==> src/rtl/hub75_pkg.sv <==
// Shared types and defaults for the HUB75 64x64 scan sequencer.
package hub75_pkg;

    localparam int unsigned HUB_COLS         = 64;
    localparam int unsigned HUB_LINES        = 32;
    localparam int unsigned HUB_CLK_DIV      = 2;
    localparam int unsigned HUB_ON_CYCLES    = 512;
    localparam int unsigned HUB_BLANK_CYCLES = 4;
    localparam int unsigned HUB_COL_W        = $clog2(HUB_COLS);
    localparam int unsigned HUB_LINE_W       = $clog2(HUB_LINES);

    typedef enum logic [2:0] {
        ST_IDLE,
        ST_SHIFT,
        ST_WAIT,
        ST_BLANK_PRE,
        ST_LATCH,
        ST_BLANK_POST
    } scan_state_t;

    // Six colour bits for one column: upper half (1) and lower half (2).
    typedef struct packed {
        logic r1;
        logic g1;
        logic b1;
        logic r2;
        logic g2;
        logic b2;
    } hub_rgb_t;

endpackage

==> src/rtl/hub75_clk_gen.sv <==
// Column-slot phase counter: marks slot start/end and drives the panel shift clock.
module hub75_clk_gen
    import hub75_pkg::*;
#(
    parameter int unsigned CLK_DIV = HUB_CLK_DIV,
    localparam int unsigned PH_W   = $clog2(2 * CLK_DIV)
) (
    input  logic clk,
    input  logic rst_n,
    input  logic run,
    output logic slot_start_c,
    output logic slot_end_c,
    output logic hub_clk
);

    localparam logic [PH_W-1:0] PH_LAST = PH_W'(2 * CLK_DIV - 1);

    logic [PH_W-1:0] phase;
    logic [PH_W-1:0] phase_n;

    assign slot_start_c = run && (phase == '0);
    assign slot_end_c   = run && (phase == PH_LAST);

    always_comb begin
        phase_n = '0;
        if (run && !slot_end_c) begin
            phase_n = phase + 1'b1;
        end
    end

    // hub_clk is high in the second half of each slot, aligned to the phase it describes.
    always_ff @(posedge clk or negedge rst_n) begin
        if (!rst_n) begin
            phase   <= '0;
            hub_clk <= 1'b0;
        end else begin
            phase   <= phase_n;
            hub_clk <= (phase_n >= PH_W'(CLK_DIV));
        end
    end

endmodule

==> src/rtl/hub75_scan_ctrl.sv <==
// HUB75 scan sequencer: shift, dwell, blank, latch per line across the panel.
// Optional SCAN_BRIGHTNESS_EN adds a 4-bit brightness input that trims OE on-time.
module hub75_scan_ctrl
    import hub75_pkg::*;
#(
    parameter int unsigned COLS         = HUB_COLS,
    parameter int unsigned LINES        = HUB_LINES,
    parameter int unsigned CLK_DIV      = HUB_CLK_DIV,
    parameter int unsigned ON_CYCLES    = HUB_ON_CYCLES,
    parameter int unsigned BLANK_CYCLES = HUB_BLANK_CYCLES,
    localparam int unsigned COL_W       = $clog2(COLS),
    localparam int unsigned LINE_W      = $clog2(LINES)
) (
    input  logic              clk,
    input  logic              rst_n,
    input  logic              enable,
`ifdef SCAN_BRIGHTNESS_EN
    input  logic [3:0]        brightness,
`endif
    output logic [LINE_W-1:0] line,
    output logic [COL_W-1:0]  column,
    input  logic              r1,
    input  logic              g1,
    input  logic              b1,
    input  logic              r2,
    input  logic              g2,
    input  logic              b2,
    output logic              hub_r1,
    output logic              hub_g1,
    output logic              hub_b1,
    output logic              hub_r2,
    output logic              hub_g2,
    output logic              hub_b2,
    output logic              hub_clk,
    output logic              hub_lat,
    output logic              hub_oe_n,
    output logic [LINE_W-1:0] hub_addr,
    output logic              frame_start
);

    localparam int unsigned ON_W  = $clog2(ON_CYCLES + 1);
    localparam int unsigned BLK_W = $clog2(BLANK_CYCLES + 1);

    scan_state_t       state, state_n;
    logic [LINE_W-1:0] line_n, hub_addr_n;
    logic [COL_W-1:0]  column_n;
    logic              primed, primed_n;
    logic [ON_W-1:0]   on_cnt, on_cnt_n, on_limit;
    logic [BLK_W-1:0]  blank_cnt, blank_cnt_n;
    logic              hub_lat_n, hub_oe_n_n, frame_start_n;
    logic              dwell_done;
    hub_rgb_t          rgb_c, hub_rgb, hub_rgb_n;
    logic              slot_start_c, slot_end_c, shift_run_c;

    assign shift_run_c = (state == ST_SHIFT);
    assign rgb_c       = {r1, g1, b1, r2, g2, b2};
    assign {hub_r1, hub_g1, hub_b1, hub_r2, hub_g2, hub_b2} = hub_rgb;

    hub75_clk_gen #(
        .CLK_DIV(CLK_DIV)
    ) u_clk_gen (
        .clk          (clk),
        .rst_n        (rst_n),
        .run          (shift_run_c),
        .slot_start_c (slot_start_c),
        .slot_end_c   (slot_end_c),
        .hub_clk      (hub_clk)
    );

`ifdef SCAN_BRIGHTNESS_EN
    logic [ON_W+4:0] bright_prod_c;
    assign bright_prod_c = (ON_W+5)'(ON_CYCLES) * (ON_W+5)'({1'b0, brightness} + 5'd1);

    // On-time limit for the next displayed line, captured while latching.
    always_ff @(posedge clk or negedge rst_n) begin
        if (!rst_n) begin
            on_limit <= ON_W'(ON_CYCLES);
        end else if (state == ST_LATCH) begin
            on_limit <= ON_W'(bright_prod_c >> 4);
        end
    end
`else
    assign on_limit = ON_W'(ON_CYCLES);
`endif

    always_comb begin
        state_n       = state;
        line_n        = line;
        column_n      = column;
        hub_addr_n    = hub_addr;
        primed_n      = primed;
        on_cnt_n      = on_cnt;
        blank_cnt_n   = blank_cnt;
        hub_rgb_n     = hub_rgb;
        frame_start_n = 1'b0;

        // Dwell counter runs through shift and wait once a line is latched, saturating.
        if ((state == ST_SHIFT || state == ST_WAIT) && primed && (on_cnt < ON_W'(ON_CYCLES))) begin
            on_cnt_n = on_cnt + 1'b1;
        end
        dwell_done = !primed || (on_cnt_n >= ON_W'(ON_CYCLES));

        case (state)
            ST_IDLE: begin
                if (enable) begin
                    state_n       = ST_SHIFT;
                    line_n        = '0;
                    column_n      = '0;
                    frame_start_n = 1'b1;
                end
            end
            ST_SHIFT: begin
                if (slot_start_c) begin
                    hub_rgb_n = rgb_c;
                end
                if (slot_end_c) begin
                    column_n = column + 1'b1;
                    if (column == COL_W'(COLS - 1)) begin
                        state_n     = dwell_done ? ST_BLANK_PRE : ST_WAIT;
                        blank_cnt_n = '0;
                    end
                end
            end
            ST_WAIT: begin
                if (dwell_done) begin
                    state_n     = ST_BLANK_PRE;
                    blank_cnt_n = '0;
                end
            end
            ST_BLANK_PRE: begin
                blank_cnt_n = blank_cnt + 1'b1;
                if (blank_cnt == BLK_W'(BLANK_CYCLES - 1)) begin
                    state_n    = ST_LATCH;
                    hub_addr_n = line;
                    primed_n   = 1'b1;
                    on_cnt_n   = '0;
                end
            end
            ST_LATCH: begin
                state_n     = ST_BLANK_POST;
                blank_cnt_n = '0;
            end
            ST_BLANK_POST: begin
                blank_cnt_n = blank_cnt + 1'b1;
                if (blank_cnt == BLK_W'(BLANK_CYCLES - 1)) begin
                    line_n = line + 1'b1;
                    if (enable) begin
                        state_n       = ST_SHIFT;
                        column_n      = '0;
                        frame_start_n = (line_n == '0);
                    end else begin
                        state_n = ST_IDLE;
                    end
                end
            end
            default: state_n = ST_IDLE;
        endcase

        hub_lat_n  = (state_n == ST_LATCH);
        hub_oe_n_n = !((state_n == ST_SHIFT || state_n == ST_WAIT) && primed_n
                       && (on_cnt_n < on_limit));
    end

    always_ff @(posedge clk or negedge rst_n) begin
        if (!rst_n) begin
            state       <= ST_IDLE;
            line        <= '0;
            column      <= '0;
            hub_addr    <= '0;
            primed      <= 1'b0;
            on_cnt      <= '0;
            blank_cnt   <= '0;
            hub_rgb     <= '0;
            hub_lat     <= 1'b0;
            hub_oe_n    <= 1'b1;
            frame_start <= 1'b0;
        end else begin
            state       <= state_n;
            line        <= line_n;
            column      <= column_n;
            hub_addr    <= hub_addr_n;
            primed      <= primed_n;
            on_cnt      <= on_cnt_n;
            blank_cnt   <= blank_cnt_n;
            hub_rgb     <= hub_rgb_n;
            hub_lat     <= hub_lat_n;
            hub_oe_n    <= hub_oe_n_n;
            frame_start <= frame_start_n;
        end
    end

endmodule

==> config.mk <==
export PLATFORM = ihp-sg13g2
export DESIGN_NAME = hub75_scan_ctrl
export DESIGN_NICKNAME = d
export VERILOG_FILES = /design/src/rtl/hub75_pkg.sv /design/src/rtl/hub75_clk_gen.sv /design/src/rtl/hub75_scan_ctrl.sv
export SDC_FILE = /design/constraint.sdc
export NUM_CORES = 1
export LEC_CHECK = 0
export BUFFER_PORTS_ARGS = -buffer_cell sg13g2_buf_1
export CAP_MARGIN = 10
export CORE_UTILIZATION = 23
export DETAILED_ROUTE_END_ITERATION = 6
export PLACE_DENSITY = 0.42
export SYNTH_ARGS = -nofsm -noshare
export SYNTH_HDL_FRONTEND = slang
export SYNTH_HIERARCHICAL = 1
export SYNTH_SLANG_ARGS = --single-unit
==> constraint.sdc <==
create_clock -name clk -period 3.3 [get_ports clk]
set_input_delay 0.825 -clock clk [delete_from_list [all_inputs] [get_ports clk]]
set_output_delay 0.825 -clock clk [all_outputs]
set_load 0.05 [all_outputs]
### Word-level counts from Yosys, hierarchy flattened

Cells that the tools add are included.

* add/subtract/negate cells: 5
* order comparisons: 4
* equality and inequality tests: 16
* multiplexer cells: 30
* reductions and logical operators: 25

Operators with widths (number)
* $mux W10: 3
* $mux W3: 9
* $lt A10 B10 Y1 const B: 2
* $mux W6: 3
* $pmux W3 S6: 1
* $pmux W6 S3: 1
* $eq A3 B2 Y1 const B: 4
* $pmux W3 S4: 1
* $add A10 B1 Y10 const B: 1
* $ge A10 B10 Y1 const B: 1
* $mux W5: 2
* $ne A2 B2 Y1 const B: 5
* $pmux W5 S2: 1
* $eq A3 B3 Y1 const B: 3
* $logic_and A1 B1 Y1: 7
* $mux W1: 7
* $add A6 B1 Y6 const B: 1
* $eq A3 B1 Y1 const B: 2
* $eq A6 B6 Y1 const B: 1
* $reduce_and A3 Y1: 2
* $add A5 B1 Y5 const B: 1
* $logic_not A5 Y1: 1
* $reduce_and A2 Y1: 2
* $reduce_and A4 Y1: 1
* 14 further kinds: 18

* register bits after elaboration: 45
* input port bits: 9
* word-level logic and storage cells: 98

### Logic depth before layout (Yosys ltp)

Gate-level depths: netlist (run 1).

* depth after elaboration: 16
* gate-level depth with buffers: 9
* gate-level depth less buffers: 9

### Modules after synthesis

Netlist (run 1), hierarchy kept.

Modules (own cells, without submodules)
* hub75_scan_ctrl: instances 1, cells an instance 223, area an instance 3873.6 µm², seq. area each 2057.5 µm²
* hub75_clk_gen: instances 1, cells an instance 7, area an instance 156.0 µm², seq. area each 98.0 µm²

### Worst setup path after synthesis (run 1)

Ideal clock, no wire load.

* kind: in2reg
* start: input port enable
* end: register column[1]
* setup time: 119 ps
* arrival: 1282 ps
* path slack: 1899 ps
* stages: 5
* buffers on the path: 0
* cell sequence: inv_1 or3_1 nand3_1 o21ai_1 a21o_1

* word-level cells in the longest chain between the ends: 3

RTL lines
* start: declaration: line hub75_scan_ctrl.sv:16 `input logic enable,`
* $mux W6 (*)
* $mux W6
* $pmux W6 S3 (*)
* end signal: assignment: line hub75_scan_ctrl.sv:180 `column <= column_n;`
* end: declaration: line hub75_scan_ctrl.sv:21 `output logic [COL_W-1:0] column,`

Mark *: on every way between the ends. The rest lies on a longest branch, timed or not. The select of a mux whose other input is x is not followed.
A chain may end at the register's enable or synchronous reset.

### Worst setup path after layout (run 1)

* start: register state[1]
* end: register column[3]

* word-level cells in the longest chain between the ends: 4
* elaborated cells between the ends (all ways): 9
* those cells by class: eq/ne (4); mux (1); reduce/logical (4)

RTL lines
* start: declaration: line hub75_scan_ctrl.sv:44 `scan_state_t state, state_n;`
* start signal: assignment: line hub75_scan_ctrl.sv:178 `state <= state_n;`
* $eq A3 B1 Y1: line hub75_scan_ctrl.sv:55 `assign shift_run_c = (state == ST_SHIFT);`
* named net shift_run_c: line hub75_scan_ctrl.sv:53 `logic slot_start_c, slot_end_c, shift_run_c;`
* $logic_and A1 B1 Y1: line hub75_clk_gen.sv:22 `assign slot_end_c = run && (phase == PH_LAST);`
* named net slot_end_c: line hub75_scan_ctrl.sv:53
* $ne A2 B2 Y1 (no source line)
* $reduce_and A3 Y1 (no source line)

The timed path passes the listed nets, and every way through them passes these cells.

==> impl_metrics.json, run 1 <==
{
  "layout-drive-gt1-share": 0.06383,
  "switching_share": 0.1464,
  "critical-path-top-delay-family": "simple AND/OR/NAND/NOR gates",
  "register_area_um2": 2156,
  "finalClockSkew_ns": 0.009241,
  "drtIter0Drc": 61,
  "multi_input_gate_area_in_the_final_layout_um2": 1742,
  "drv_fanout": 0,
  "worstPathArrival_ns": 1.99,
  "setup.worst_path.start_class": "flop",
  "area_delta_synth_final_pct": 10.58,
  "globalplace.congestion": 0.4648,
  "synth_ff_type": "dfrbpq_1",
  "max_freq_ghz": 0.5364,
  "synth-seq-cells": 44,
  "finalNetCount": 289,
  "slowest_delay_ns": 0.25,
  "grt_antenna_before_repair": 0,
  "avgSynthCellArea_um2": 17.52,
  "first_global_vias": 1883,
  "vias": 1765,
  "finalWirelength_mm": 7.302,
  "syn-cell-area_um2": 4030,
  "final.hold.worst_slack_ns": 0.2946,
  "coreArea_um2": 16960,
  "layout_min_cycle_time_ns": 1.864,
  "synth_top_cell_by_area": "dfrbpq_1",
  "max_cap_violations": 0,
  "cp_num_buf_inv": 2,
  "post_cts.resized_instances": 0,
  "synthTopCellsByArea": "dfrbpq_1 (53%), mux2_1 (5.0%), nand2_1 (4.1%)",
  "clkPwrFrac": 0.238,
  "post_dp_cell_area_um2": 4304,
  "critical_path.slowest_cell": "dfrbpq_1",
  "seq_power_share": 0.740,
  "cts.clk_slew.worst_paths_ns": 0.05,
  "final_area_um2": 4456,
  "max-vdd-ir-drop_uv": 1208,
  "grt_pass1_wl_mm": 12.02,
  "starting_utilization_of_the_core_area": 0.2375,
  "worst_path_required_ns": 3.43,
  "cp_max_fo": 8,
  "clock_latency_late_sink_ns": 0.24,
  "final-setup-viol-count": 0,
  "drv_slew": 0,
  "max_slew_margin": 0.8653,
  "synth_common_cells": "dfrbpq_1 (44), nand2_1 (23), nor2_1 (16)",
  "hold_class": "reg2reg",
  "ys_seq_area_frac": 0.5349,
  "design.portCount": 35,
  "route.detailed.wl_per_inst_um": 25.89,
  "synth_top_area_frac": 0.5349,
  "grtUsageTotal": 0.03788,
  "syn_nets": 239,
  "grt_setup_unrepaired": "false",
  "synthesis.yosys.warnings": 4,
  "numPortBuffers": 34,
  "chipHeight_um": 167.4,
  "antenna_violating_nets_post_route": 0,
  "postSynthCellCount": 230,
  "cts_hold_buf": 0,
  "maximum_number_of_pins_on_one_net_before_global_route_repair": 9,
  "run_status": "finished clean",
  "worst_setup_path_end_kind": "flop",
  "comb_power_share": 0.022,
  "switching_power_mw": 0.1403,
  "worstSetupPathType": "reg2reg",
  "place.detailed.hpwl_mm": 5.589,
  "finalCritPeriodShare": 0.5649,
  "path_cells": "buf_1 > nor2b_1 > nand2_1 > inv_2 > and3_1 > nor2b_1 > nand2_1 > nand3_1 > a21oi_1 > or2_1",
  "cts_num_sinks": 44,
  "power.leakage_nw": 790.1,
  "leading_cell_type_by_number_of_instances_after_synthesis": "dfrbpq_1",
  "layout.filler_cells": 1185,
  "ctsHtreeMaxLevel": 3,
  "die_width_um": 167.4,
  "tns_ns": 0,
  "power_density_nw_per_um2": 215.0,
  "post-route-drc-count": 0,
  "post_drt_via_cell_ratio": 6.259,
  "number_of_clock_buffers_inserted_by_tritoncts": 9,
  "cts_tree": "built",
  "placedCellCount": 269,
  "cts_setup_buffers": 0,
  "rows": 34,
  "nWellTaps": 0,
  "drt_first_pass_iters": 4,
  "fp.dieArea_um2": 28010,
  "count_of_non_filler_cells_in_the_finished_layout": 282,
  "worst-slew-pin-transition_ns": 0.3377,
  "synth_cell_types": 34,
  "antenna_cells_inserted": 0,
  "intPower_mw": 0.8170,
  "grt_overflow_total": 0,
  "clockBufferDepth": 2,
  "final_hold_viol_count": 0,
  "cts-root-buf": "buf_4"
}
## kinds of logic (layout without fill, tap and decap cells)
family | count (synthesis) | in the layout | synth area share
mux | 11 | 11 | 0.04953
xor+xnor | 10 | 10 | 0.03602
simple gates | 108 | 108 | 0.2508
buf+inv | 20 | 72 | 0.03287
flops | 44 | 44 | 0.5349
compound gates | 37 | 37 | 0.09588
## cells in the final DEF, fill, tap and decap left out, types with 4 or more instances in the layout
cell type  instances
buf_1             46
dfrbpq_1          44
nand2_1           23
inv_1             16
nor2_1            16
o21ai_1           15
nand3_1           14
mux2_1            11
buf_4              9
a21oi_1            8
a21o_1             8
nor3_1             8
xor2_1             7
or2_1              6
nor2b_1            6
nand4_1            6
and4_1             4
and2_1             4
## final timing paths
| check | depth (start not counted) | start | end | slack, ns |
|---|---|---|---|---|
| worst max-delay path | 10 | state[1] | column[3] | 1.44 |
| worst min-delay path | 2 | on_cnt[9] | on_cnt[9] | 0.29 |
| worst max register to register | 10 | state[1] | column[3] | 1.44 |
| worst min register to register | 2 | on_cnt[9] | on_cnt[9] | 0.29 |
| max in group asynchronous | 3 | rst_n | on_cnt[7] | 1.91 |
| min in group asynchronous | 1 | rst_n | column[1] | 0.84 |
## worst min-delay path, cell delays in order, from the launching register on
cell and delay [ns]:
dfrbpq_1 0.19, a21oi_1 0.05, nor2_1 0.03
## sequential cells by signal, indices dropped and copies added, names as in the netlist, 3 cells and up
register	count
hub_addr	5
on_cnt	10
blank_cnt	3
state	3
column	6
line	5
## routing by layer
layer,track usage,wire [um],vias to the layer above
Metal1,-,-,940
Metal2,0.09347,3673,788
Metal3,0.06157,3473,37
Metal4,0,155,0
Metal5,0,0,-
## power groups by stage
stage | Sequential (mW) | Combinational (mW) | Clock, mW
after floorplan | 0.724 | 0.00220 | 0
after global placement | 0.718 | 0.0220 | 0
after detailed placement | 0.718 | 0.0218 | 0
after CTS | 0.708 | 0.0219 | 0.239
after global routing | 0.708 | 0.0234 | 0.260
final | 0.709 | 0.0210 | 0.228
## area by class of cell
type                       instances  area share
sequential                        44      0.4837
multi-input combinational        166      0.3909
timing repair buffer              46     0.07492
clock buffer                       9     0.02932
inverter                          13     0.01629
clock inverter                     4    0.004886
## stage by stage
| step | power [mW] | utilization | worst slack, ns |
|---|---|---|---|
| 6_report | 0.9581 | 0.2627 | 1.436 |
| 3_3_place_gp | 0.7398 | 0.2537 | 1.491 |
| 2_1_floorplan | 0.7266 | - | 1.899 |
| 4_1_cts | 0.9692 | 0.2627 | 1.402 |
| 3_5_place_dp | 0.7396 | 0.2537 | 1.422 |
| 5_1_grt | 0.9906 | 0.2627 | 1.201 |
(Power assumes the default switching activity.)
==> run 2: changes to the inputs <==
--- a/config.mk
+++ b/config.mk
@@ -9,7 +9,7 @@
 export CAP_MARGIN = 10
 export CORE_UTILIZATION = 23
 export DETAILED_ROUTE_END_ITERATION = 6
-export PLACE_DENSITY = 0.42
+export PLACE_DENSITY = 0.43
 export SYNTH_ARGS = -nofsm -noshare
 export SYNTH_HDL_FRONTEND = slang
 export SYNTH_HIERARCHICAL = 1
==> constraint.sdc (replaced) <==
create_clock -name clk -period 1.6 [get_ports clk]
set_input_delay 0.4 -clock clk [delete_from_list [all_inputs] [get_ports clk]]
set_output_delay 0.4 -clock clk [all_outputs]
set_load 0.05 [all_outputs]
==> run 2 against run 1 <==
Net effect: clock power grew 110%; critical path type unchanged; combinational power rose by 120%; power grew 110%.
==> impl_metrics.json, run 2 (same netlist as run 1, synthesis figures left out) <==
{
  "ff2ff_path_depth": 9,
  "maximum_number_of_pins_on_one_net_before_global_route_repair": 9,
  "first_global_vias": 1940,
  "path_cells": "nor2b_1 > nand2_1 > inv_2 > and3_1 > nor2b_1 > nand2_2 > nand3_1 > a21oi_1 > or2_1",
  "cts_tree": "built",
  "intPower_mw": 1.688,
  "comb_power_share": 0.024,
  "switching_share": 0.1463,
  "drtIter0Drc": 90,
  "cts.clk_slew.worst_paths_ns": 0.05,
  "finalCritPeriodShare": 0.8624,
  "die_width_um": 167.4,
  "max-vdd-ir-drop_uv": 4574,
  "layout_min_cycle_time_ns": 1.380,
  "coreArea_um2": 16960,
  "vias": 1736,
  "numPortBuffers": 34,
  "setup.worst_path.start_class": "flop",
  "grt_overflow_total": 0,
  "clock_latency_late_sink_ns": 0.24,
  "route.detailed.wl_per_inst_um": 24.98,
  "finalClockSkew_ns": 0.003780,
  "crit_path_end": "column[3]",
  "grt_setup_unrepaired": "false",
  "post_layout_power_mw": 1.978,
  "slowest_delay_ns": 0.24,
  "ctsHtreeMaxLevel": 3,
  "final-setup-viol-count": 0,
  "critical_path.slowest_cell": "dfrbpq_1",
  "run_status": "finished clean",
  "number_of_clock_buffers_inserted_by_tritoncts": 9,
  "grt_antenna_before_repair": 0,
  "switching_power_mw": 0.2895,
  "area_delta_synth_final_pct": 12.88,
  "layout-drive-gt1-share": 0.08247,
  "worstSetupPathType": "reg2reg",
  "power_density_nw_per_um2": 434.9,
  "finalNetCount": 298,
  "count_of_non_filler_cells_in_the_finished_layout": 291,
  "globalplace.congestion": 0.4664,
  "cell_repeated_most_along_the_worst_path": "nor2b_1",
  "cts_hold_buf": 0,
  "drv_fanout": 0,
  "cts_num_sinks": 44,
  "r2r_start": "state[1]",
  "max_freq_ghz": 0.7247,
  "fp.dieArea_um2": 28010,
  "setup.worst_path.start": "state[1]",
  "rrSetupSlack_ns": 0.22,
  "worst-slew-pin-transition_ns": 0.3127,
  "worst_path_required_ns": 1.73,
  "cp_max_fo": 8,
  "chipHeight_um": 167.4,
  "mostFrequentLayoutCells": "buf_1 (50), dfrbpq_1 (44), nand2_1 (22)",
  "hold_class": "reg2reg",
  "design.portCount": 35,
  "antenna_cells_inserted": 0,
  "cts-root-buf": "buf_4",
  "seq_power_share": 0.739,
  "largest_register_ffs": 10,
  "clkPwrFrac": 0.237,
  "finalWirelength_mm": 7.268,
  "worst_setup_path_end_kind": "flop",
  "place.detailed.hpwl_mm": 5.515,
  "tns_ns": 0,
  "reg2reg_end": "column[3]",
  "regMostFlops": "on_cnt",
  "layout_commonest_cell": "buf_1",
  "post_drt_via_cell_ratio": 5.966,
  "placedCellCount": 278,
  "clockBufferDepth": 2,
  "layout_top_registers": "on_cnt x10, column x6",
  "worstPathArrival_ns": 1.51,
  "drv_slew": 0,
  "grtUsageTotal": 0.03866,
  "post-route-drc-count": 0,
  "max_cap_violations": 0,
  "max_slew_margin": 0.8753,
  "antenna_violating_nets_post_route": 0,
  "final_hold_viol_count": 0,
  "rows": 34,
  "drt_first_pass_iters": 4,
  "nWellTaps": 0,
  "starting_utilization_of_the_core_area": 0.2375,
  "power.leakage_nw": 784.9,
  "grt_pass1_wl_mm": 12.20
}
-- run 2: cell types whose count changed in the layout (fill, tap and decap cells not counted), sizes merged --
cell  change
buf       +9
-- run 2: worst min-delay path by stage --
stage                            start                  to  slack, ns  depth (start not counted)
finish              u_clk_gen/phase[0]  u_clk_gen/phase[0]       0.29                          1
global route        u_clk_gen/phase[0]  u_clk_gen/phase[0]       0.31                          1
CTS                 u_clk_gen/phase[0]  u_clk_gen/phase[0]       0.29                          1
detailed placement  u_clk_gen/phase[0]  u_clk_gen/phase[0]       0.28                          1
global placement             on_cnt[9]           on_cnt[9]       0.28                          2
floorplan           u_clk_gen/phase[0]  u_clk_gen/phase[0]       0.26                          1
-- run 2: final cells by class --
type                       count  area, um2
clock inverter                 4      21.77
multi-input combinational    166       1745
inverter                      13      72.58
fill                        1193      12420
clock buffer                   9      130.6
sequential                    44       2156
timing repair buffer          55      422.8
-- run 2: repair_timing --
action,4_1_cts,5_1_grt
setup endpoints to repair,0,5
gates resized for setup,0,1
setup buffers,0,0
-- run 2: routing by layer --
layer,GRT usage,vias to the layer above,wire [um]
Metal2,0.09460,775,3807
Metal4,0,0,44
Metal3,0.06342,8,3416
Metal5,0,-,0
Metal1,-,953,-
-- run 2: worst max-delay path: cells and delay by family (launching register included) --
kind	cells	cell delay [ns]
AOI/OAI and AO/OA	1	0.10
buffers and inverters	1	0.08
DFF	1	0.24
and+or+nand+nor	7	0.85
-- run 2: power by group through the flow --
stage	Combinational (mW)	Clock [mW]	Sequential, mW
final	0.0472	0.469	1.46
after global routing	0.0522	0.533	1.46
after floorplan	0.00452	0	1.49
after detailed placement	0.0490	0	1.48
after global placement	0.0492	0	1.48
after CTS	0.0491	0.488	1.46
-- run 2: through the flow --
step | setup WS, ns | hold WS, ns | area, um2 | utilization
after floorplan | 0.2289 | 0.2616 | 4030 | -
after global placement | 0.2481 | 0.2847 | 4393 | 0.2589
after detailed placement | 0.1796 | 0.2753 | 4393 | 0.2589
after CTS | 0.1629 | 0.2941 | 4545 | 0.2679
after global routing | 0.04019 | 0.3131 | 4549 | 0.2681
final | 0.2202 | 0.2886 | 4549 | 0.2681
